### config.mk
export PLATFORM = ihp-sg13g2
export DESIGN_NAME = onehot_stream_encoder
export DESIGN_NICKNAME = d
export VERILOG_FILES = /design/src/rtl/onehot_stream_encoder.sv
export SDC_FILE = /design/constraint.sdc
export NUM_CORES = 1
export LEC_CHECK = 0
export ABC_AREA = 1
export BUFFER_PORTS_ARGS = -buffer_cell sg13g2_buf_1
export CELL_PAD_IN_SITES_DETAIL_PLACEMENT = 1
export CELL_PAD_IN_SITES_GLOBAL_PLACEMENT = 2
export CORE_MARGIN = 20
export CORE_UTILIZATION = 30
export DETAILED_ROUTE_END_ITERATION = 8
export PLACE_DENSITY_LB_ADDON = 0.1
export SYNTH_ARGS = -nofsm -noshare
export SYNTH_HDL_FRONTEND = slang
export SYNTH_SLANG_ARGS = --single-unit
### constraint.sdc
create_clock -name clk -period 1.2 [get_ports clk]
set_input_delay 0.3 -clock clk [delete_from_list [all_inputs] [get_ports clk]]
set_output_delay 0.3 -clock clk [all_outputs]
set_load 0.005 [all_outputs]
### src/rtl/onehot_stream_encoder.sv
// Sequential multi-hot to binary encoder: emits the index of every set line of an
// accepted vector, lowest first, one index per output handshake.
module onehot_stream_encoder #(
    parameter int N = 8,
    parameter int W = 3
) (
    input  logic         clk,
    input  logic         reset,
    input  logic         enable,
    input  logic         in_valid,
    output logic         in_ready,
    input  logic [N-1:0] in,
    output logic         out_valid,
    input  logic         out_ready,
    output logic [W-1:0] out,
    output logic         out_last,
    output logic         zero_pulse
);

    typedef enum logic {
        IDLE = 1'b0,
        SEND = 1'b1
    } state_t;

    state_t       state_q, state_d;
    logic [N-1:0] pend_q, pend_d;
    logic         zero_pulse_q, zero_pulse_d;
    logic [N-1:0] pend_rest;

    function automatic logic [W-1:0] lowest_index(input logic [N-1:0] v);
        logic [W-1:0] idx;
        idx = '0;
        for (int i = N - 1; i >= 0; i--) begin
            if (v[i]) idx = W'(i);
        end
        return idx;
    endfunction

    // Pending vector with its lowest set bit removed; zero means the current beat is the last.
    assign pend_rest  = pend_q & (pend_q - N'(1));

    assign in_ready   = enable && (state_q == IDLE);
    assign out_valid  = enable && (state_q == SEND);
    assign out        = lowest_index(pend_q);
    assign out_last   = out_valid && (pend_q != '0) && (pend_rest == '0);
    assign zero_pulse = zero_pulse_q;

    always_comb begin
        state_d      = state_q;
        pend_d       = pend_q;
        zero_pulse_d = 1'b0;
        if (in_valid && in_ready) begin
            if (in != '0) begin
                pend_d  = in;
                state_d = SEND;
            end else begin
                zero_pulse_d = 1'b1;
            end
        end
        if (out_valid && out_ready) begin
            pend_d = pend_rest;
            if (pend_rest == '0) state_d = IDLE;
        end
    end

    always_ff @(posedge clk) begin
        if (reset) begin
            state_q      <= IDLE;
            pend_q       <= '0;
            zero_pulse_q <= 1'b0;
        end else begin
            state_q      <= state_d;
            pend_q       <= pend_d;
            zero_pulse_q <= zero_pulse_d;
        end
    end

endmodule

**Word-level counts from Yosys, hierarchy flattened**

Cells that the tools add are included.

- Flip-flop bits (word level): 10

- Reduce and logical (&&, ||, !) cells: 13
- Bitwise gates (word level): 3
- Add/subtract/negate cells: 1
- Multiplexer cells: 16

Operators by type and width:

| operator | count |
|---|---|
| two-way mux 3 bit | 8 |
| two-way mux 8 bit | 3 |
| nonzero test 8 bit | 2 |
| bitwise AND 8 bit | 1 |
| zero test 8 bit | 1 |
| subtractor 8 x 1 -> 8 bit (second input constant) | 1 |
| logical AND 1 bit | 6 |
| two-way mux 1 bit | 5 |
| nonzero test 2 bit | 2 |
| inverter 1 bit | 2 |
| AND reduction 2 bit | 1 |
| OR reduction 2 bit | 1 |

**Logic depth before layout (Yosys ltp)**

Gate-level depths: netlist of the first run.

- Depth after elaboration: 8
- Mapped depth: 8
- Gate-level depth less buffers: 8

**Least setup slack after synthesis of the first run**

No wires, ideal clock.

- Path kind: flip-flop to output port
- From: register pend_q[2]
- To: output port out_last
- Path slack: 222 ps
- Cell stages (with the launch flop): 6
- Arrival time: 678 ps
- Cell sequence: dfrbpq_1 nor2_1 nand2_2 o21ai_1 nand2_1 nor3_1

- Word-level cells in the longest chain between the ends: 4
- Elaborated cells on any way between the ends: 6

RTL lines:

| item | RTL line | text |
|---|---|---|
| from (decl) | 26 | `logic [N-1:0] pend_q, pend_d;` |
| from (signal assigned) | 73 | `pend_q <= pend_d;` |
| subtractor 8 x 1 -> 8 bit | 40 | `assign pend_rest = pend_q & (pend_q - N'(1));` |
| bitwise AND 8 bit | 40 |  |
| zero test 8 bit | 45 | `assign out_last = out_valid && (pend_q != '0) && (pend_rest == '0);` |
| logical AND 1 bit (*) | 45 |  |
| to (decl) | 16 | `output logic out_last,` |

Mark *: on every way between the ends. The rest lies on a longest branch, timed or not.

**Final worst setup path of the first run**

- From: register pend_q[0]
- To: output port out_last

Same word-level chain as after synthesis.

==> impl_results.md, run 1 <==
* Global route total overflow at 0
* Die H at 106.6 um
* H-tree Lvls at 1
* WP data arrival at 980 ps
* Final Critical Period at 1279 ps
* Initial antenna violation count at 0
* Critical-path maximum fanout at 3
* # rows at 16
* Core box area at 4006 sq um
* Global Route Usage Sum at 0.04169
* Detail Route Antenna Nets at 0
* Run status: complete, but fails checks
* Max-slew violations at 0
* Min-delay src: in_valid
* Inserted Clock Buffers at 3
* Vias in the first global route at 843
* Setup skew after layout at 1.233 ps
* Worst Path Class, Setup: flop to output pin
* Total wire length at 3200 um
* Worst IR Drop VDD at 4251 uV
* Metal4 WL at 0 um
* FF+latch area at 500.8 sq um
* Post-DP HPWL at roughly 2600 um
* Antenna cells at 0
* Metal2 WL at 1816 um
* Placed cells at 147
* CTS sink count at 10
* P&R area growth vs syn at 31.79%
* Hold WS at 312.2 ps
* Clock buffer depth at 2
* Initial Util at 0.3320
* R2R Path Start: pend_q[0]
* Number of setup violations in the final report at 1
* Hold Path Cell Cnt at 3
* CTS tree: built
* Fmax at between 0.7 and 0.8 GHz
* Register bit count reported by yosys at 10
* Hold-fix buffers at CTS at 0
* Worst-skew pair later-pin latency at between 150 and 200 ps
* Final period utilization at 1.066
* Total die area at ~11000 sq um
* Xor/xnor share of the synthesized area at 0
* R2r endpoint: state_q
* Commonest cells after routing, fill and taps aside: 33 x buf_1, 22 x nand2_1, 13 x nor2_1, 11 x inv_1, 10 x tiehi
* Finished Cell Area at 1753 sq um
* Simple-Gate Fraction of Synth Area at 0.4748
* Post-Syn Instances at roughly 110
* Ports at 20
* Vias per cell at 5.063
* DRT iter0 DRCs at 24
* Final Hold Vio Count at 0
* Pleak at between 0.1 and 0.15 uW
* Post-layout nets at 175
* Failing checks: negative setup slack
* Synth top area share at 0.3683
* WL per Instance at about 20 um
* WL Metal3 at around 1400 um
* Worst Hold Class: input port to flop
* Pins over their fanout limit at 0
* Relative slew slack at 0.9153
* Area of the multi-input gates at 792.9 sq um
* Crit. End Element: output pin
* I/O Buffers at 19
* Finished Core Util at 0.4375
* Share of cells above drive strength 1 at 0.2188
* RSZ-0062 raised after global routing: true
* Tightest Pin Transition at 212.4 ps
* Synth Warn # at 1
* DRC violations left at 0
* Top post-synthesis cells by area: dfrbpq_1 37%, nand2_1 14%, nor2_1 8.2%
* Min-Delay Endpoint: zero_pulse
* Overall die width at 106.6 um
* DRT Pass-1 Iters at 4
* Vias at 810
* Seq/Total Area, Yosys at 0.3683
* Avg Cell Area, Syn at 11.98 sq um
* First-pass GRT wire length at a little over 5000 um
* Placed cell area at about 1600 sq um
* Commonest non-fill, non-tap cell in the layout: buf_1
* Final WS setup at -79.06 ps
* Fill cells at 320
* RePlAce Congestion at 0.4908
* Mapped Area at 1330 sq um
* Crit path required time at 900 ps
* Crit. Startpoint: pend_q[0]
* FF-to-FF setup slack at 220 ps
* Pwr Density at roughly 460 nW/um^2
* Post-synthesis cell type count at 19
* Largest area contributor in the netlist: dfrbpq_1
* Compound-Gate Fraction of Synth Area at 0.09959
* Multiplexer share of the synthesized area at 0
* Largest net degree at the start of global routing at 9
* Finished Layout Cells at 160
* Root buffer cell: buf_2
* Max Cap Viol at 0
* Combinational family with the most area after synthesis: simple AND/OR/NAND/NOR gates
* Cell depth of the worst flop-to-flop path at 9
* Clock slew at reported path FFs at 60 ps
* # Taps at 0
* Crit path launch type: flop
sequential cells by signal, summed over array words and instances (netlist names):
register and flops:
zero_pulse 1, state_q 1, pend_q 8
synthesized netlist by cell type, drive strengths merged:
cell    count
nand2      28
nor2       22
inv        11
a21oi      10
dfrbpq     10
nor3        9
nor2b       8
o21ai       4
and2        3
nand2b      2
buf         1
nand3       1
nor4        1
tiehi       1
per-stage QoR:
| step | total power [uW] | worst slack (ps) | TNS [ps] |
|---|---|---|---|
| floorplan | 595.2 | 222.2 | 0 |
| global placement | 658.5 | 26.61 | 0 |
| detailed placement | 661.2 | 4.915 | 0 |
| CTS | 807.7 | -92.47 | -95.00 |
| global route | 855.6 | -178.9 | -257.4 |
| finish | 808.9 | -79.06 | -79.06 |
power by group:
group          internal [uW]  total, uW  switching [uW]
Clock                   49.9        124            74.4
Sequential               479        489            10.2
Combinational           88.0        195             107
cell families after synthesis:
family / count (synthesis)
compound gates: 14
buf+inv: 12
flops: 10
other cells: 1
simple gates: 74
cell type report:
type                    count  area share
multi-input cells          88      0.4524
repair buffers             38      0.1708
flip-flops and latches     10      0.2857
clock buffers               3     0.01553
tie cells                  10     0.04141
inverters                  11     0.03416
worst max-delay path, cell delays in order, from the launching register on:
cell	delay, ps
dfrbpq_2	200
nor2_2	80
buf_1	90
inv_1	40
nand2_1	50
and2_1	100
nand2_2	70
nor3_2	100
buf_2	90
metal layers:
metal,vias to the layer above,track usage,part of all wire
Metal1,444,-,-
Metal2,366,0.1086,0.57
Metal3,0,0.06391,0.43
Metal4,0,0,0
Metal5,-,0,0
worst max path at each step:
stage | endpoint | slack (ps) | depth (start not counted)
floorplan | out_last | 220 | 5
global placement | out_last | 30 | 6
detailed placement | out_last | 5 | 8
CTS | out_last | -90 | 6
global route | out_last | -180 | 6
finish | out_last | -80 | 8
what timing repair did:
| action | CTS | global route |
|---|---|---|
| setup endpoints to repair | 2 | 3 |
| pin swaps | 6 | 6 |
| setup buffers | 7 | 3 |
| gates resized for setup | 12 | 5 |
Note: power is estimated with default switching activity, not from simulation.
==> inputs of run 2 (changes only) <==
Settings changed: ABC_AREA 1 to 0.
==> impl_results.md, run 2 <==
* Vias per cell at 5.541 (+9.4%)
* Synth top cells by count: 13 x a21oi_1, 10 x dfrbpq_1, 9 x nand2_1
* Min-Delay Endpoint: pend_q[4]
* Net Switching at 181.8 uW (-5.3%)
* Pwr Density at 441.1 nW/um^2 (-4.4%)
* Pleak at 0.1541 uW (+17%)
* Final period utilization at 1.146 (+0.07996)
* Tightest Pin Transition at 166.0 ps (-46.44 ps)
* Placed cells at 134 (-8.8%)
* Synth top area share at 0.3462 (-0.02219)
* Count leader, synth: a21oi_1
* Clock buffer depth at 2 (unchanged)
* Largest area contributor in the netlist: dfrbpq_1
* Top post-synthesis cells by area: dfrbpq_1 35%, a21oi_1 8.3%, nor4_2 7.7%
* WL per Instance at 23.97 um (+20%)
* Global route total overflow at 0 (unchanged)
* Synth Warn # at 1 (unchanged)
* Antenna cells at 0 (unchanged)
* Worst Path Class, Setup: flop to output pin
* Crit path required time at 900 ps (about the same)
* Max reg flops at 8 (unchanged)
* Crit path launch type: flop
* Cell depth of the worst flop-to-flop path at 6 (-3)
* Commonest cells after routing, fill and taps aside: 35 x buf_1, 13 x a21oi_1, 13 x buf_2, 10 x tiehi, 9 x nand2_1
* Pins over their fanout limit at 0 (unchanged)
* Clk pwr share at 0.156 (+0.002)
* Inserted Clock Buffers at 3 (unchanged)
* Final Critical Period at 1375 ps (+95.95 ps)
* CTS sink count at 10 (unchanged)
* Seq/Total Area, Yosys at 0.3462 (-0.02219)
* Register bit count reported by yosys at 10 (unchanged)
* Crit. End Element: output pin
* Comb pwr share at 0.237 (-0.005)
* Share of cells above drive strength 1 at 0.1959 (-0.02280)
* Finished Layout Cells at 148 (-7.5%)
* Worst IR Drop VDD at 2752 uV (-35%)
* DRT iter0 DRCs at 22 (-8.3%)
* RSZ-0062 raised after global routing: true
* # Taps at 0 (unchanged)
* Min-delay src: reset
* Fmax at 0.7273 GHz (-7.0%)
* Max Cap Viol at 0 (unchanged)
* Detail Route Antenna Nets at 0 (unchanged)
* Int Pwr at 608.0 uW (-1.4%)
* Post-DP HPWL at 2857 um (+11%)
* Vias in the first global route at 875 (+3.8%)
* Core box area at 4380 sq um (+9.3%)
* RePlAce Congestion at 0.4993 (+1.7%)
* Initial antenna violation count at 0 (unchanged)
* CTS tree: built
* Commonest non-fill, non-tap cell in the layout: buf_1
* Worst Hold Class: input port to flop
* Root buffer cell: buf_2
* Final WS setup at -175.0 ps (-95.95 ps)
* Initial Util at 0.3231 (-0.008859)
* Global Route Usage Sum at 0.04212 (+0.0004211)
* Failing checks: negative setup slack
* Finished Core Util at 0.4089 (-0.02864)
* Critical-path maximum fanout at 6 (+3)
* Hold-fix buffers at CTS at 0 (unchanged)
* Run status: complete, but fails checks
* Sequential Power Share at 0.607 (+0.003)
* Overall die width at 108.7 um (+2.0%)
* Vias at 820 (+1.2%)
* Hold Path Cell Cnt at 2 (-1)
* First-pass GRT wire length at 5565 um (+8.6%)
* R2R Path Start: pend_q[0]
* Final Hold Vio Count at 0 (unchanged)
* Setup skew after layout at 1.232 ps (-0.001160 ps)
* R2r endpoint: state_q
* Largest net degree at the start of global routing at 9 (unchanged)
* Clock slew at reported path FFs at 60 ps (about the same)
* # rows at 17 (+1)
* Switching part of the total at 0.2302 (-0.007243)
* Die H at 108.7 um (+2.0%)
* Most flops, register: pend_q
* Total die area at 11810 sq um (+4.0%)
* FF-to-FF setup slack at 100 ps (-120 ps)
* Main synth FF type: dfrbpq_1
* Relative slew slack at 0.9338 (+0.01852)
* Post-synthesis cell type count at 27 (+8)
* Mapped Area at 1415 sq um (+6.4%)
* WP data arrival at 1080 ps (+100 ps)
* H-tree Lvls at 1 (unchanged)
* Post-layout nets at 163 (-6.9%)
* DRC violations left at 0 (unchanged)
* I/O Buffers at 19 (unchanged)
* Ports at 20 (unchanged)
* Number of setup violations in the final report at 2 (+1)
* DRT Pass-1 Iters at 3 (-1)
* Avg Cell Area, Syn at 14.30 sq um (+19%)
* P&R area growth vs syn at 26.54%
* Max-slew violations at 0 (unchanged)
* Total wire length at 3547 um (+11%)
* Post-Syn Instances at 99 (-11%)
* Worst-skew pair later-pin latency at 160 ps (about the same)
-- run 2: cell count changes after synthesis, moves of 4 or more --
cell,before,now
nor2b_1,6,1
nor2_2,7,0
nor3_1,9,4
buf_1,0,4
inv_1,11,5
nand2_1,25,9
nor2_1,15,7
a21oi_1,9,13
nor4_2,0,5
-- run 2: power groups by stage --
stage / Clock [uW] / Sequential, uW / Combinational (uW)
floorplan: 0 / 484 / 107
global placement: 0 / 485 / 146
detailed placement: 0 / 485 / 151
CTS: 130 / 477 / 166
global route: 144 / 480 / 207
finish: 124 / 480 / 187
-- run 2: critical path: stages (launching register included) --
cell	delay (ps)
dfrbpq_1	190
or4_1	230
buf_8	100
nor4_2	170
nor4_2	70
nor3_2	70
buf_2	90
-- run 2: cells by family after synthesis --
| family | count (synthesis) | share of synthesized area |
|---|---|---|
| AOI/OAI and AO/OA | 24 | 0.1654 |
| xor gates and xnor gates | 1 | 0.01026 |
| buffers and inverters | 14 | 0.1064 |
| DFF | 10 | 0.3462 |
| other | 1 | 0.005128 |
| and+or+nand+nor | 49 | 0.3667 |
-- run 2: area by class of cell --
cell class	count	area, sq um
inverters	5	27.22
flip-flops and latches	10	499.0
multi-input cells	74	796.5
repair buffers	46	368.3
clock buffers	3	27.22
tie cells	10	72.58
fillers	339	2589
-- run 2: metal layers --
layer	track usage	wire length, um	part of all wire
Metal2	0.1082	1959	0.55
Metal5	0	0	0
Metal4	0	4	0.0011
Metal3	0.06571	1583	0.45
-- run 2: how the worst max path moves through the flow --
stage               endpoint  slack (ps)  cells past startpoint      start
floorplan           out_last          90                      6  pend_q[1]
detailed placement  out_last         -20                      5  pend_q[0]
CTS                 out_last        -190                      6  pend_q[3]
finish              out_last        -180                      6  pend_q[0]
global placement     state_q         -30                      5     enable
global route        out_last        -250                      6  pend_q[0]
-- run 2: what timing repair did --
| action | 4_1_cts | 5_1_grt |
|---|---|---|
| gates resized for setup | 2 | 15 |
| setup buffers | 6 | 6 |
| endpoints found under the setup margin | 3 | 4 |
| pin swaps | 1 | 5 |
-- run 2: through the flow --
stage | TNS, ps | hold slack, ps | cell area (sq um) | setup WS, ps | power (uW)
5_1_grt | -473.2 | 292.9 | 1791 | -245.2 | 830.6
3_5_place_dp | -16.50 | 353.0 | 1615 | -16.50 | 635.6
3_3_place_gp | -31.84 | 365.0 | 1615 | -31.84 | 630.4
6_report | -332.5 | 295.2 | 1791 | -175.0 | 789.9
4_1_cts | -336.5 | 289.6 | 1698 | -193.0 | 773.0
2_1_floorplan | 0 | 308.4 | 1481 | 85.31 | 590.7
==> inputs of run 3 (changes only) <==
Clock period 1.2 ns to 1.4 ns, I/O delays scaled along.
==> impl_results.md, run 3 (synthesis results as in run 2) <==
* P&R area growth vs syn at 15.00%
* Final period utilization at 0.9932
* Vias at 765 (-6.7%)
* WL per Instance at 23.50 um (-1.9%)
* Max-slew violations at 0 (unchanged)
* Switching part of the total at 0.2194 (-0.01073)
* Max Cap Viol at 0 (unchanged)
* Net Switching at 141.4 uW (-22%)
* H-tree Lvls at 1 (unchanged)
* Worst Path Class, Setup: flop to output pin
* Crit path launch type: flop
* Commonest cells after routing, fill and taps aside: 27 x buf_1, 13 x a21oi_1, 10 x tiehi, 9 x nand2_1, 8 x dfrbpq_1
* TNS Setup at 0 ps (+332.5 ps)
* Int Pwr at 502.9 uW (-17%)
* Total die area at 11810 sq um (unchanged)
* DR top layer: Metal4
* Sequential Power Share at 0.639 (+0.032)
* Critical-path maximum fanout at 6 (unchanged)
* Root buffer cell: buf_2
* Pins over their fanout limit at 0 (unchanged)
* Number of setup violations in the final report at 0 (-2)
* Share of cells above drive strength 1 at 0.1069 (-0.08908)
* Worst Hold Class: input port to flop
* Pwr Density at 396.0 nW/um^2 (-10%)
* Die H at 108.7 um (unchanged)
* Worst-skew pair later-pin latency at 160 ps (about the same)
* Crit. End Element: output pin
* I/O Buffers at 19 (unchanged)
* Comb pwr share at 0.203 (-0.034)
* WL Metal3 at 1503 um (-5.1%)
* Commonest non-fill, non-tap cell in the layout: buf_1
* DRT Pass-1 Iters at 4 (+1)
* Post-layout nets at 146 (-10%)
* Vias in the first global route at 852 (-2.6%)
* Clock buffer depth at 2 (unchanged)
* Antenna cells at 0 (unchanged)
* First-pass GRT wire length at 5025 um (-9.7%)
* Finished Layout Cells at 131 (-11%)
* Total wire length at 3079 um (-13%)
* Ports at 20 (unchanged)
* CTS tree: built
* Run status: finished clean
* Final Hold Vio Count at 0 (unchanged)
* Finished Core Util at 0.3716 (-0.03728)
* # Taps at 0 (unchanged)
* Clk pwr share at 0.158 (+0.002)
* Placed cells at 126 (-6.0%)
* Worst IR Drop VDD at 2535 uV (-7.9%)
* RePlAce Congestion at 0.4961 (-0.64%)
* Setup skew after layout at 4.475 ps (+3.243 ps)
* Tightest Pin Transition at 237.0 ps (+71.00 ps)
* Hold WS at 348.2 ps (+53.00 ps)
* Vias per cell at 5.840 (+5.4%)
* Overall die width at 108.7 um (unchanged)
* Hold-fix buffers at CTS at 0 (unchanged)
* Fmax at between 0.7 and 0.8 GHz
* Fill cells at 345 (+1.8%)
* WP data arrival at 1040 ps (-40 ps)
* DP Worst Slack at 109.2 ps (+125.7 ps)
* Final WS setup at 9.457 ps (+184.5 ps)
* # rows at 17 (unchanged)
* DRC violations left at 0 (unchanged)
* Clock slew at reported path FFs at 60 ps (about the same)
* Pleak at 0.1636 uW (+6.2%)
* Largest net degree at the start of global routing at 9 (unchanged)
* CTS sink count at 10 (unchanged)
* Final Critical Period at ~1400 ps
* Global Route Usage Sum at 0.03738 (-0.004737)
* Inserted Clock Buffers at 3 (unchanged)
* RSZ-0062 raised after global routing: true
* Initial antenna violation count at 0 (unchanged)
* Post-DP HPWL at 2576 um (-9.8%)
* Relative slew slack at 0.9055 (-0.02832)
* Core box area at 4380 sq um (unchanged)
* Metal2 WL at 1545 um (-21%)
* Max reg flops at 8 (unchanged)
* Global route total overflow at 0 (unchanged)
* DRT iter0 DRCs at 16 (-27%)
* Most flops, register: pend_q
* Metal4 WL at 30 um (+650%)
* Crit path required time at 1050 ps (+150 ps)
* Detail Route Antenna Nets at 0 (unchanged)
* Initial Util at 0.3231 (unchanged)
## run 3: changes by cell type in the layout (fill, tap and decap cells not counted), sizes merged
cell and delta:
buf -17
## run 3: final cells by class
class,count,area [sq um],share of cell area
tie cells,10,72.58,0.04459
flip-flops and latches,10,493.5,0.3032
inverters,5,27.22,0.01672
repair buffers,29,228.6,0.1405
clock buffers,3,27.22,0.01672
multi-input cells,74,778.4,0.4783
## run 3: final timing paths
| kind | start | to | slack, ps | depth (start not counted) |
|---|---|---|---|---|
| hold reg to reg | state_q | state_q | 360 | 2 |
| setup / recovery | pend_q[2] | out_last | 9 | 6 |
| hold / removal | reset | pend_q[4] | 350 | 2 |
| setup reg to reg | state_q | state_q | 370 | 4 |
## run 3: through the flow
stage / total power, uW / area [sq um]
global route: 681.2 / 1628
finish: 644.4 / 1628
CTS: 643.9 / 1602
detailed placement: 536.9 / 1553
global placement: 534.7 / 1553
floorplan: 506.3 / 1481
## run 3: power groups by stage
| stage | registers [uW] | clock network [uW] | logic (uW) |
|---|---|---|---|
| 6_report | 411 | 102 | 131 |
| 5_1_grt | 412 | 121 | 148 |
| 4_1_cts | 410 | 108 | 126 |
| 3_5_place_dp | 418 | 0 | 119 |
| 3_3_place_gp | 417 | 0 | 118 |
| 2_1_floorplan | 414 | 0 | 91.8 |
## run 3: repair_timing
action,in CTS,in global routing
pin swaps,1,4
endpoints found under the setup margin,1,2
setup buffers,2,0
gates resized for setup,0,5
## run 3: per-layer routing
layer	track usage	vias up
Metal3	0.06213	9
Metal1	-	413
Metal2	0.09091	343
Metal5	0	-
Metal4	0	0
## run 3: worst max-delay path, stage by stage (launching register included)
cell	delay, ps
dfrbpq_1	180
or4_1	220
buf_8	100
nor4_2	150
nor4_2	70
nor3_2	70
buf_2	90
